==> config.mk <==
export PLATFORM = asap7
export DESIGN_NAME = router_fsm_ctrl
export DESIGN_NICKNAME = d
export VERILOG_FILES = /design/src/rtl/router_pkg.sv /design/src/rtl/router_wait_timer.sv /design/src/rtl/router_fsm_ctrl.sv
export SDC_FILE = /design/constraint.sdc
export NUM_CORES = 1
export LEC_CHECK = 0
export ABC_CLOCK_PERIOD_IN_PS = 168
export BUFFER_PORTS_ARGS = -buffer_cell BUFx2_ASAP7_75t_R
export CAP_MARGIN = 25
export CORE_MARGIN = 1.2
export CORE_UTILIZATION = 43
export CORNER = BC
export CTS_CLUSTER_DIAMETER = 15
export CTS_CLUSTER_SIZE = 8
export DETAILED_ROUTE_END_ITERATION = 8
export PLACE_DENSITY = 0.86
export SLEW_MARGIN = 20
export SYNTH_ARGS = -nofsm -noshare
export SYNTH_HDL_FRONTEND = slang
export SYNTH_SLANG_ARGS = --single-unit
==> constraint.sdc <==
# times in ps, capacitances in fF
create_clock -name clk -period 168 [get_ports clk]
set_clock_uncertainty 10 [all_clocks]
set_input_delay 25.2 -clock clk [delete_from_list [all_inputs] [get_ports clk]]
set_output_delay 25.2 -clock clk [all_outputs]
set_load 1 [all_outputs]
==> src/rtl/router_pkg.sv <==
// Shared types for the router write-side controller: FSM state encoding,
// the reserved drop address, and an address-indexed flag selector.
package router_pkg;

  typedef enum logic [2:0] {
    DECODE_ADDRESS     = 3'd0,
    LOAD_FIRST_DATA    = 3'd1,
    LOAD_DATA          = 3'd2,
    LOAD_PARITY        = 3'd3,
    FIFO_FULL_STATE    = 3'd4,
    LOAD_AFTER_FULL    = 3'd5,
    CHECK_PARITY_ERROR = 3'd6,
    WAIT_TILL_EMPTY    = 3'd7
  } router_state_e;

  localparam logic [1:0] ADDR_DROP = 2'b11;

  // Pick the per-FIFO flag for an address; the drop address maps to 0
  // so no out-of-range index is ever formed.
  function automatic logic addr_sel(input logic [2:0] vec, input logic [1:0] addr);
    case (addr)
      2'd0:    addr_sel = vec[0];
      2'd1:    addr_sel = vec[1];
      2'd2:    addr_sel = vec[2];
      default: addr_sel = 1'b0;
    endcase
  endfunction

endpackage

==> src/rtl/router_wait_timer.sv <==
// Watchdog for WAIT_TILL_EMPTY: counts cycles spent waiting and flags expiry.
// Only instantiated when ROUTER_WAIT_TIMEOUT_EN is defined.
module router_wait_timer #(
  parameter int unsigned TIMEOUT_CYCLES = 30
) (
  input  logic clk,
  input  logic rst,
  input  logic run,
  input  logic leave,
  output logic expire,
  output logic wait_timeout
);

  localparam int unsigned CW = (TIMEOUT_CYCLES > 2) ? $clog2(TIMEOUT_CYCLES) : 1;

  logic [CW-1:0] count;

  // Expiry only when the wait is not already ending for another reason,
  // so the pulse always means the watchdog caused the exit.
  always_comb begin
    expire = run && !leave && (count == CW'(TIMEOUT_CYCLES - 1));
  end

  // Cycle counter plus registered one-cycle expiry pulse.
  always_ff @(posedge clk) begin
    if (rst) begin
      count        <= '0;
      wait_timeout <= 1'b0;
    end else begin
      wait_timeout <= expire;
      if (run && !leave && !expire)
        count <= count + CW'(1);
      else
        count <= '0;
    end
  end

endmodule

==> src/rtl/router_fsm_ctrl.sv <==
// Moore controller sequencing the router input register and FIFO write side.
// Optional WAIT_TILL_EMPTY watchdog enabled by defining ROUTER_WAIT_TIMEOUT_EN.
module router_fsm_ctrl
  import router_pkg::*;
#(
  parameter int unsigned ADDR_W         = 2,
  parameter int unsigned TIMEOUT_CYCLES = 30
) (
  input  logic              clk,
  input  logic              rst,
  input  logic              pkt_valid,
  input  logic [ADDR_W-1:0] data_in,
  input  logic              fifo_full,
  input  logic [2:0]        fifo_empty,
  input  logic [2:0]        soft_reset,
  input  logic              parity_done,
  input  logic              low_pkt_valid,
  output logic              detect_add,
  output logic              lfd_state,
  output logic              ld_state,
  output logic              laf_state,
  output logic              full_state,
  output logic              rst_int_reg,
  output logic              write_enb_reg,
  output logic              busy,
  output logic              wait_timeout
);

  if (TIMEOUT_CYCLES < 2) begin : g_bad_timeout
    $error("router_fsm_ctrl: TIMEOUT_CYCLES must be at least 2");
  end

  router_state_e     state_q, state_d;
  logic [ADDR_W-1:0] addr_q;
  logic              empty_hit;
  logic              soft_hit;
  logic              timeout_expire;

  // Flags of the FIFO latched at header decode.
  always_comb begin
    empty_hit = addr_sel(fifo_empty, addr_q);
    soft_hit  = addr_sel(soft_reset, addr_q);
  end

`ifdef ROUTER_WAIT_TIMEOUT_EN
  router_wait_timer #(
    .TIMEOUT_CYCLES(TIMEOUT_CYCLES)
  ) u_wait_timer (
    .clk         (clk),
    .rst         (rst),
    .run         (state_q == WAIT_TILL_EMPTY),
    .leave       (empty_hit || soft_hit),
    .expire      (timeout_expire),
    .wait_timeout(wait_timeout)
  );
`else
  // No watchdog: waiting for the FIFO to drain is unbounded.
  always_comb begin
    timeout_expire = 1'b0;
    wait_timeout   = 1'b0;
  end
`endif

  // State register.
  always_ff @(posedge clk) begin
    if (rst) state_q <= DECODE_ADDRESS;
    else     state_q <= state_d;
  end

  // Header address capture while decoding.
  always_ff @(posedge clk) begin
    if (rst)
      addr_q <= '0;
    else if (state_q == DECODE_ADDRESS && pkt_valid)
      addr_q <= data_in;
  end

  // Next-state logic; soft reset of the addressed FIFO overrides all flow.
  always_comb begin
    state_d = state_q;
    if (state_q != DECODE_ADDRESS && soft_hit) begin
      state_d = DECODE_ADDRESS;
    end else begin
      case (state_q)
        DECODE_ADDRESS:
          if (pkt_valid && data_in != ADDR_DROP)
            state_d = addr_sel(fifo_empty, data_in) ? LOAD_FIRST_DATA : WAIT_TILL_EMPTY;
        LOAD_FIRST_DATA:
          state_d = LOAD_DATA;
        LOAD_DATA:
          if (fifo_full)       state_d = FIFO_FULL_STATE;
          else if (!pkt_valid) state_d = LOAD_PARITY;
        LOAD_PARITY:
          state_d = CHECK_PARITY_ERROR;
        CHECK_PARITY_ERROR:
          state_d = fifo_full ? FIFO_FULL_STATE : DECODE_ADDRESS;
        FIFO_FULL_STATE:
          if (!fifo_full) state_d = LOAD_AFTER_FULL;
        LOAD_AFTER_FULL:
          if (parity_done)        state_d = DECODE_ADDRESS;
          else if (low_pkt_valid) state_d = LOAD_PARITY;
          else                    state_d = LOAD_DATA;
        WAIT_TILL_EMPTY:
          if (empty_hit)           state_d = LOAD_FIRST_DATA;
          else if (timeout_expire) state_d = DECODE_ADDRESS;
        default:
          state_d = DECODE_ADDRESS;
      endcase
    end
  end

  // Moore output decode of the registered state.
  always_comb begin
    detect_add    = (state_q == DECODE_ADDRESS);
    lfd_state     = (state_q == LOAD_FIRST_DATA);
    ld_state      = (state_q == LOAD_DATA);
    laf_state     = (state_q == LOAD_AFTER_FULL);
    full_state    = (state_q == FIFO_FULL_STATE);
    rst_int_reg   = (state_q == CHECK_PARITY_ERROR);
    write_enb_reg = lfd_state || ld_state || laf_state || (state_q == LOAD_PARITY);
    busy          = !(detect_add || ld_state);
  end

endmodule

## After elaboration in Yosys (flattened, before gate mapping)

Index checks and enable logic that the tools add are counted.

- Bits in registers: 5
- Input port bits: 14
- Output and inout bits: 9
- Logic and storage cells: 48

- Equal/unequal tests: 16
- Muxes and demuxes: 16
- Reductions and logical operators: 14

Operators with widths:

| operator | number |
|---|---|
| 3-bit case mux with 8 select lines | 1 |
| 3-bit two-way mux | 7 |
| 3-bit == test (second input constant) | 4 |
| 1-bit case mux with 3 select lines | 3 |
| 3-bit by 2-bit == test with 1-bit output (second input constant) | 2 |
| 2-bit inequality test (second input constant) | 3 |
| 2-bit by 1-bit == test with 1-bit output (second input constant) | 2 |
| 2-bit == test (second input constant) | 2 |
| 2-bit zero test | 2 |
| 1-bit logical OR | 4 |
| 1-bit two-way mux | 4 |
| 4-bit AND reduction | 1 |
| 3-bit by 1-bit == test with 1-bit output (second input constant) | 1 |
| 1-bit logical AND | 3 |
| 3-bit zero test | 1 |
| 3-bit inequality test (second input constant) | 1 |
| 3-bit nonzero test | 1 |
| 2-bit two-way mux | 1 |
| 2-bit by 1-bit inequality test with 1-bit output (second input constant) | 1 |
| 2-bit OR reduction | 1 |
| 1-bit zero test | 1 |

## Depth between registers and ports, before layout

Gate-level depths: netlist (run 1).

- Word-level depth: 8
- Mapped depth: 6
- Gate-level depth less buffers: 5

## Worst setup path before layout (run 1)

No wires, ideal clock.

- Path kind: flip-flop to flip-flop
- Start: register state_q[2]
- End: register state_q[2]
- Library setup time: 10.1 ps
- Arrival: 163.5 ps
- Data required time: 147.9 ps
- Path slack: -15.6 ps
- Stages on the path, launching flop included: 6
- Path buffers: 1
- Period minus slack after synthesis: 183.6 ps
- Cells stage by stage: DFFHQNx1 > AND3x1 > BUFx3 > OA211x2 > OR4x1 > OA211x2

- Longest elaborated chain between the ends: 3
- Elaborated cells on any way between the ends: 17
- Those cells by class: eq/ne (11); mux (1); reduce/logical (5)

Ends and longest elaborated chain:

| item | RTL line | text |
|---|---|---|
| start, declared | router_fsm_ctrl.sv:33 | `router_state_e state_q, state_d;` |
| start signal, assigned | router_fsm_ctrl.sv:67 | `else state_q <= state_d;` |
| 3-bit zero test (*) | n/a |  |
| net detect_add | router_fsm_ctrl.sv:18 | `output logic detect_add,` |
| 2-bit by 1-bit inequality test with 1-bit output (no line) | n/a |  |
| 4-bit AND reduction (no line) | n/a |  |

The timed path passes the listed nets; every way through them passes the cells marked *.
A chain may end at the register's enable or synchronous reset.

## Final worst setup path (run 1)

- Start: register state_q[0]
- End: output laf_state

- Longest elaborated chain between the ends: 1

Ends and longest elaborated chain:

| item | RTL line | text |
|---|---|---|
| 3-bit == test | router_fsm_ctrl.sv:117 | `laf_state = (state_q == LOAD_AFTER_FULL);` |
| end, declared | router_fsm_ctrl.sv:21 | `output logic laf_state,` |

Every way passes these cells.

==> results of run 1 <==
-- what timing repair did --
item	in CTS	in global routing
endpoints found under the setup margin	7	9
setup buffers	5	0
endpoints found under the hold margin	0	0
resized for setup	8	0
pin swaps	7	1
hold buffers	0	0
-- layout by cell type, fill, tap and decap left out, types with 2 or more instances in the layout --
cell type / n
BUFx2: 22
INVx1: 11
BUFx3: 10
OA211x2: 7
AND3x1: 6
AO21x1: 6
BUFx6f: 6
NAND2x1: 5
OA21x2: 4
DFFHQNx1: 4
OR3x1: 3
AND2x2: 3
NAND2x2: 2
OAI21x1: 2
AOI21x1: 2
-- worst max-delay path: stages (launching register included) --
cell and delay (ps):
DFFHQNx1 39, BUFx6f 16, BUFx3 16, INVx2 8
AND3x1 18, BUFx2 14
-- area by class of cell --
cell class	instances	area share, %
sequential	5	13.0
multi-input combinational	47	44.3
tie	1	0.387
inverter	13	5.42
tap	28	7.23
clock buffer	4	2.58
timing repair buffer	34	27.1
-- through the flow --
stage	power, W	instances	util [%]	worst slack, ps
2_1_floorplan	0.000362	71	-	-7.54
3_5_place_dp	0.000440	123	66.1	-1.60
4_1_cts	0.000548	132	72.8	-7.70
6_report	0.000549	132	72.8	-6.79
5_1_grt	0.000570	132	72.8	-11.7
3_3_place_gp	0.000437	123	66.1	1.32
-- power by group through the flow --
stage	clock network [W]	registers (W)	logic (W)
after floorplan	0	0.0000984	0.000263
after global placement	0	0.0000964	0.000341
after detailed placement	0	0.0000965	0.000344
after CTS	0.0000504	0.0000952	0.000402
after global routing	0.0000529	0.0000965	0.000420
final	0.0000498	0.0000952	0.000404
-- registers in the layout, summed over array words and instances, names as in the netlist --
name     flops
addr_q       2
state_q      3
-- cell families after synthesis --
kind of cell / synth area share [%]
compound gates: 38.2
simple gates: 27.5
buf+inv: 14.3
flops: 19.4
other cells: 0.581
-- routing by layer --
layer | vias up | global-route usage [%]
M7 | - | 0
M6 | 0 | 0
M5 | 0 | 4.97
M4 | 19 | 2.08
M3 | 58 | 11.4
M2 | 379 | 10.2
M1 | 308 | -
-- path summary, 6_finish.rpt --
kind	start	to	slack (ps)	cells after the start
setup / recovery	state_q[0]	laf_state	-7	5
hold / removal	data_in[0]	addr_q[0]	14	2
setup reg to reg	state_q[0]	state_q[2]	-6	7
hold reg to reg	addr_q[0]	addr_q[0]	68	3
==> results.md, run 1 <==
* Status: finished with violations
* Failing checks: setup timing
* Rows at 14
* Required time of the worst setup path at 133 ps
* Most frequent cell after synthesis: INVx1
* Share of the synthesized area in the top cell type at 19.4%
* DR iter-0 viols at 4
* Largest cells by area after synthesis: DFFHQNx1 19%, OA211x2 11%, INVx1 7.6%
* Drt wl/cell at 1.42 um
* Clock-pin slew on the worst setup and hold paths at 9 ps
* Global route overflow at 0
* Syn_area_per_cell at 0.106 um2
* Total track usage at between 5 and 6%
* Share of cells above drive strength 1 at 56.7%
* Mapped Nets at 85
* DR vias at 764
* First-pass GRT wire length at 310 um
* Post-synth top cells: 13 x INVx1, 7 x OA211x2, 6 x AND3x1, 6 x AO21x1, 6 x NAND2x1
* Gpl congestion at 0.485
* H-tree levels at 1
* DRT antenna net count at 0
* Sequential share of power at ~17%
* Max_cap viols at 0
* Pint at 0.000337 W
* Syn Std Cell Area at 7.52 um2
* Relative slew slack at 87.1%
* Sequential Area at ~1.5 um2
* Largest net degree at the start of global routing at 11
* Max Slew Vio Count at 0
* Setup CP Type: register to output pin
* Post-Layout Inst Area at 11.3 um2
* Starting Density at 48.5%
* Syn Inst Count at 71
* WL M4 at roughly 19 um
* Async SR Flop Fraction at 0%
* Avg Vias per Cell at between 5 and 6
* Final #Nets at 119
* Routed wl M3 at 87 um
* Die Ht at ~6.6 um
* Clk root buf: BUFx2
* CTS buffer count at 3
* PwrDens at between 40000 and 50000 mW/mm2
* Sequential share of the synthesized area at between 10% and 20%
* Hold Vio Cnt, Final at 0
* Unrepaired setup endpoints after global routing: true
* Worst vdd ir at 10700 uV
* CTS Sinks at 5
* CTS tree: done
* P_leak at 7.52 nW
* Area post-placement at between 10 and 15 um2
* Footprint of the multi-input gates at 5.00 um2
* FF+latch count, synth at 5
* Clock latency on the worst-skew pair at ~26 ps
* Worst EP arrival at 140 ps
* CP Launch Type: register
* Max layer used: M5
* Pre-antenna DRT Iters at 2
* Gate power share at 73.6%
* Critical path fanouts, max at 4
* Class of the most critical hold timing path: primary input to register
* Hpwl dp at roughly 140 um
* Switching power total at about 0.00021 W
* Area grow syn2layout at 50.2%
* Setup violations, final at 8
* CTS max path bufs at 2
* Post-synth cell types at 24
* Hold WS at between 10 and 15 ps
* Crit path capture type: output pin
* Cell taking the most area after synthesis: DFFHQNx1
* Peak Freq at 5.72 GHz
* M2 wire length at approximately 60 um
* FILL cells at 80
* # port buffers at 21
* Ant. Diodes at 0
* Overall die width at around 6.6 um
* Core Region at roughly 16 um2
* DRC viols at 0
* Post-synth top flop: DFFHQNx1
* Die footprint at 43.3 um2
* Number of global-route vias before repair at 779
* Clk pwr share at about 9.1%
* Sw frac at 38.6%
* Ys Warns at 1
* Worst-margin pin slew at 41.4 ps
* Setup tns final at -38.2 ps
* IO Count at 23
* Total wire length at 188 um
* Final min period at ~170 ps
* Setup ws final at -6.79 ps
* Fin crit share at 104%
(Power assumes the default switching activity.)
==> inputs of run 2 (changes only) <==
--- a/config.mk
+++ b/config.mk
@@ -9,5 +9,5 @@
 export BUFFER_PORTS_ARGS = -buffer_cell BUFx2_ASAP7_75t_R
 export CAP_MARGIN = 25
-export CORE_MARGIN = 1.2
+export CORE_MARGIN = 1
 export CORE_UTILIZATION = 43
 export CORNER = BC
==> constraint.sdc (replaced) <==
# times in ps, capacitances in fF
create_clock -name clk -period 168 [get_ports clk]
set_clock_uncertainty 10 [all_clocks]
set_input_delay 0 -clock clk [delete_from_list [all_inputs] [get_ports clk]]
set_output_delay 0 -clock clk [all_outputs]
set_load 1 [all_outputs]
==> run 2 against run 1 <==
Net effect:
- the flow still finishes with violations (setup timing)
- utilization is 6.3 points lower
- worst setup slack better by 6.0 ps
- flip-flop and latch count stayed put
- clock-buffer cell count stayed put
- largest cell class unchanged
- largest power group unchanged
==> results.md, run 2 (synthesized netlist as in run 1, its figures left out) <==
* Largest Register: state_q
* Final #Nets at 120 (+0.84%)
* Global route overflow at 0 (unchanged)
* Clk pwr share at 9.7% (+0.6 points)
* Dpl ws at -1.68 ps (-0.0794 ps)
* Die Ht at 6.18 um (-6.1%)
* Total track usage at 6.41% (+0.61 points)
* Drt wl/cell at 1.26 um (-12%)
* Critical path fanouts, max at 4 (unchanged)
* Peak Freq at 5.92 GHz (+3.5%)
* Setup CP Type: register to register
* Pre-antenna DRT Iters at 2 (unchanged)
* Max Slew Vio Count at 0 (unchanged)
* Crit path capture type: register
* Commonest non-fill, non-tap cell in the layout: BUFx2
* CTS max path bufs at 2 (unchanged)
* Final min period at 169 ps (-5.96 ps)
* Setup ws final at -0.833 ps (+5.96 ps)
* Crit path largest cell delay at 45 ps (+5 ps)
* DR vias at 748 (-2.1%)
* Worst vdd ir at 10100 uV (-6.2%)
* Gpl congestion at 0.483 (-0.25%)
* Largest registers: state_q (3), addr_q (2)
* PwrDens at 46300 mW/mm2 (-4.7%)
* Sequential share of power at 19.2% (+1.8 points)
* Relative slew slack at 87.3% (+0.22 points)
* Rows at 15 (+1)
* CTS Sinks at 5 (unchanged)
* Largest net degree at the start of global routing at 11 (unchanged)
* Commonest non-fill, non-tap cells in the layout: 31 x BUFx2, 13 x INVx1, 7 x OA211x2
* CP Launch Type: register
* Sequential Area at 1.47 um2 (unchanged)
* Largest register FFs at 3 (unchanged)
* Starting Density at 45.3% (-3.2 points)
* CTS buffer count at 3 (unchanged)
* Fin crit share at 100% (-3.5 points)
* IO Count at 23 (unchanged)
* Class of the most critical hold timing path: primary input to register
* DR iter-0 viols at 14 (+10)
* Core Region at 16.6 um2 (+7.1%)
* H-tree levels at 1 (unchanged)
* P_leak at 6.82 nW (-9.2%)
* Area grow syn2layout at 46.9%
* Crit-path cells: BUFx6f > NAND2x2 > NOR2x2 > AO32x1 > OR4x1 > OA211x2
* Required time of the worst setup path at 179 ps (+47 ps)
* Clock latency on the worst-skew pair at 26 ps (about the same)
* CTS tree: done
* # port buffers at 21 (unchanged)
* Pint at 0.000311 W (-7.6%)
* Footprint of the multi-input gates at 4.96 um2 (-0.87%)
* Switching power total at 0.000200 W (-5.5%)
* Hold Vio Cnt, Final at 0 (unchanged)
* DRC viols at 0 (unchanged)
* Unrepaired setup endpoints after global routing: true
* Clk root buf: BUFx2
* Number of global-route vias before repair at 766 (-1.7%)
* Clock-pin slew on the worst setup and hold paths at 9 ps (about the same)
* Share of cells above drive strength 1 at 55.2% (-1.5 points)
* DRT antenna net count at 0 (unchanged)
* Hpwl dp at 140 um (-1.7%)
* Overall die width at 6.18 um (-6.1%)
* FILL cells at 93 (+16%)
* Gate power share at 71.1% (-2.5 points)
* Sw frac at 39.1% (+0.52 points)
* Worst EP arrival at 180 ps (+41 ps)
* Failing checks: setup timing
* Avg Vias per Cell at 5.54 (-4.3%)
* Setup violations, final at 1 (-7)
* Worst-margin pin slew at 40.7 ps (-0.710 ps)
* Total wire length at 170 um (-9.6%)
* First-pass GRT wire length at 297 um (-4.2%)
* Max_cap viols at 0 (unchanged)
* Ant. Diodes at 0 (unchanged)
* Die footprint at 38.2 um2 (-12%)
* CP max-delay cell: DFFHQNx1
* Status: finished with violations
* Hold WS at 0.175 ps (-13.7 ps)
run 2: cell count changes in the layout (fill, tap and decap cells not counted), sizes merged:
cell,delta
BUF,+1
run 2: power groups by stage:
stage,combinational (W),clock [W],sequential (W)
2_1_floorplan,0.000263,0,0.0000984
3_3_place_gp,0.000349,0,0.0000984
3_5_place_dp,0.000353,0,0.0000992
4_1_cts,0.000364,0.0000495,0.0000978
5_1_grt,0.000381,0.0000520,0.0000988
6_report,0.000364,0.0000498,0.0000980
run 2: critical path: cells and delay by family (launching register included):
family,cells,cell delay [ps]
simple gates,3,47
buf+inv,1,18
flops,1,45
compound gates,2,43
run 2: final timing paths:
check / end / depth (start not counted) / startpoint / slack, ps
max reg2reg: state_q[2] / 6 / state_q[0] / -0.8
min reg2reg: state_q[0] / 3 / state_q[0] / 72
max: state_q[2] / 6 / state_q[0] / -0.8
min: state_q[0] / 3 / pkt_valid / 0.2
run 2: layout make-up:
cell class / instances / share of cell area [%]
Clock buffer: 4 / 2.64
Inverter: 13 / 5.15
Multi-Input combinational cell: 47 / 44.9
Sequential cell: 5 / 13.3
Tap cell: 30 / 7.92
Tie cell: 1 / 0.396
Timing Repair Buffer: 35 / 25.7
run 2: stage by stage:
stage / power (W) / TNS (ps) / util, % / area, um2 / instances
finish: 0.000511 / -0.833 / 66.5 / 11.1 / 135
global route: 0.000532 / -3.48 / 66.5 / 11.1 / 135
CTS: 0.000512 / -0.423 / 66.5 / 11.1 / 135
detailed placement: 0.000452 / -1.68 / 62.0 / 10.3 / 125
global placement: 0.000447 / 0 / 62.0 / 10.3 / 125
floorplan: 0.000362 / -16.8 / - / 7.60 / 71
run 2: metal layers:
metal	GRT usage, %	up-vias	wire length [um]
M7	0	-	0
M6	0	0	0
M5	4.20	0	15
M4	1.76	18	14
M3	12.4	50	80
M2	13.2	370	59
M1	-	310	-
run 2: timing repair:
| item | 4_1_cts | 5_1_grt |
|---|---|---|
| gates resized for setup | 1 | 0 |
| endpoints found under the setup margin | 1 | 1 |
| pin swaps | 3 | 2 |
| setup buffers | 0 | 0 |
| hold buffers | 6 | 0 |
| hold endpoints to repair | 3 | 0 |
==> inputs of run 3 (changes only) <==
PLACE_DENSITY = 0.74   (was 0.86)
==> run 3 against run 2 <==
Net effect:
- the flow now finishes without violations
- clock-buffer cell count did not move
- first-iteration DRC count fell by 7.1%
- hold slack improved by 0.095 ps
- clock power barely moved
- worst setup slack improved by 2.4 ps
- utilization fell by 0.26 points
- critical path type unchanged
- sequential power fell by 2%
- via count rose by 2.8%
- die area did not move
- highest routed layer unchanged
- critical endpoint unchanged
- cell area fell by 0.40%
- largest cell class unchanged
- sequential share of layout area rose by 0.19 points
==> results.md, run 3 (synthesized netlist as in run 1, its figures left out) <==
* Setup CP Type: register to register
* Hpwl dp at 134 um (-4.6%)
* CTS buffer count at 3 (unchanged)
* DRC viols at 0 (unchanged)
* Critical path fanouts, max at 3 (-1)
* Required time of the worst setup path at 180 ps (about the same)
* Relative slew slack at 89.6% (+2.3 points)
* DR vias at 769 (+2.8%)
* Clk root buf: BUFx2
* Reg-to-reg slack, setup at 2 ps (+2 ps)
* Largest register FFs at 3 (unchanged)
* IO Count at 23 (unchanged)
* Pre-antenna DRT Iters at 2 (unchanged)
* Largest Register: state_q
* CTS Sinks at 5 (unchanged)
* Ant. Diodes at 0 (unchanged)
* Commonest non-fill, non-tap cells in the layout: 30 x BUFx2, 13 x INVx1, 7 x OA211x2, 7 x BUFx3
* Max Slew Vio Count at 0 (unchanged)
* Largest net degree at the start of global routing at 11 (unchanged)
* Buf/Inv on CP at 1 (unchanged)
* Clock latency on the worst-skew pair at 26 ps (about the same)
* CTS tree: done
* Routed wl M3 at 76 um (-5.0%)
* Drt wl/cell at 1.18 um (-6.5%)
* Global route overflow at 0 (unchanged)
* Gpl congestion at 0.473 (-2.2%)
* Placed cells at 125 (unchanged)
* CP Launch Type: register
* DR iter-0 viols at 13 (-1)
* Final #Nets at 120 (unchanged)
* Status: finished clean
* Total power at 0.000508 W (-0.64%)
* H-tree levels at 1 (unchanged)
* PwrDens at 46200 mW/mm2 (-0.24%)
* Hold Vio Cnt, Final at 0 (unchanged)
* Largest registers: state_q (3), addr_q (2)
* First-pass GRT wire length at 273 um (-8.1%)
* Crit path largest cell delay at 43 ps (about the same)
* Core Region at 16.6 um2 (unchanged)
* FF-to-FF path depth at 6 (unchanged)
* Peak Freq at 6.01 GHz (+1.5%)
* Critical path's top delay family: simple AND/OR/NAND/NOR gates
* Worst-margin pin slew at 33.2 ps (-7.43 ps)
* Max layer used: M5
* Hold_sp: pkt_valid
* Number of global-route vias before repair at 750 (-2.1%)
* Worst EP arrival at 178 ps (-2 ps)
* Total track usage at 5.80% (-0.61 points)
* Total wire length at 159 um (-6.5%)
* Class of the most critical hold timing path: primary input to register
* CTS max path bufs at 2 (unchanged)
* DRT antenna net count at 0 (unchanged)
* Commonest non-fill, non-tap cell in the layout: BUFx2
* CP max-delay cell: DFFHQNx2
* Worst vdd ir at 9980 uV (-0.79%)
* Crit path capture type: register
* Overall die width at 6.18 um (unchanged)
* Fin crit share at 99.1% (-1.4 points)
* Final min period at 166 ps (-2.42 ps)
* Setup violations, final at 0 (-1)
* Crit-path cells: BUFx6f > NAND2x2 > NOR2x2 > AO32x1 > OR4x1 > OA211x2
* Hold Path Sink: state_q[0]
* Share of cells above drive strength 1 at 55.2% (unchanged)
* Reg2reg start: state_q[2]
* Worst flop-to-flop path endpoint: state_q[2]
* Clock-pin slew on the worst setup and hold paths at 9 ps (about the same)
* WL M4 at 11 um (-21%)
* Non-Filler Instances at 135 (unchanged)
* Starting Density at 45.3% (unchanged)
* # port buffers at 21 (unchanged)
* Setup tns final at 0 ps (+0.833 ps)
* P_leak at 6.79 nW (-0.55%)
* Hold path depth at 3 (unchanged)
* Area grow syn2layout at 46.3%
* Unrepaired setup endpoints after global routing: true
* Avg Vias per Cell at 5.70 (+2.8%)
* Die footprint at 38.2 um2 (unchanged)
* Max_cap viols at 0 (unchanged)
* Rows at 15 (unchanged)
* M2 wire length at 58 um (-1.7%)
* Die Ht at 6.18 um (unchanged)
## run 3: changes by cell type in the layout (fill, tap and decap cells not counted)
cell	before	now
AND3x1	5	6
AND3x2	1	0
BUFx2	31	30
BUFx3	5	7
BUFx6f	3	2
DFFHQNx1	4	3
DFFHQNx2	1	2
## run 3: metal layers
| metal | global-route usage [%] | vias to the layer above |
|---|---|---|
| M1 | - | 310 |
| M2 | 11.2 | 390 |
| M3 | 11.8 | 48 |
| M4 | 1.41 | 21 |
| M5 | 4.08 | 0 |
| M6 | 0 | 0 |
| M7 | 0 | - |
## run 3: what timing repair did
action,4_1_cts,5_1_grt
endpoints found under the setup margin,1,1
pin swaps,2,3
setup buffers,0,1
resized for setup,0,1
hold endpoints to repair,3,0
hold buffers,5,0
## run 3: area by class of cell
| type | count | area (um2) |
|---|---|---|
| Clock buffer | 4 | 0.292 |
| Fill cell | 112 | 5.61 |
| Inverter | 13 | 0.569 |
| Multi-Input combinational cell | 47 | 4.94 |
| Sequential cell | 5 | 1.49 |
| Tap cell | 30 | 0.875 |
| Tie cell | 1 | 0.0437 |
| Timing Repair Buffer | 35 | 2.80 |
## run 3: how the worst max path moves through the flow
stage | start | to | slack [ps] | cells after the start
after floorplan | state_q[2] | state_q[2] | -8 | 5
after global placement | state_q[2] | state_q[2] | 2 | 6
after detailed placement | state_q[2] | state_q[2] | -0.2 | 6
after CTS | state_q[2] | state_q[2] | 0.04 | 6
after global routing | state_q[2] | state_q[2] | -0.5 | 6
final | state_q[2] | state_q[2] | 2 | 6
## run 3: through the flow
step                util, %  worst slack, ps  hold slack (ps)  cell area (um2)
floorplan                 -            -7.54             1.08             7.60
global placement       61.7             1.67             16.3             10.2
detailed placement     61.7           -0.204             16.3             10.2
CTS                    65.6           0.0401           0.0342             10.9
global route           66.2           -0.532            0.109             11.0
finish                 66.2             1.59            0.270             11.0
## run 3: power breakdown
part / switching (W) / internal [W] / leakage, nW
clock: 0.0000189 / 0.0000312 / 0.174
sequential: 0.0000177 / 0.0000785 / 0.890
combinational: 0.000161 / 0.000200 / 5.72
total: 0.000198 / 0.000310 / 6.79
## run 3: worst min-delay path, cell delays in order
cell,delay [ps]
BUFx2,17
NAND2x1,7
OA211x2,23
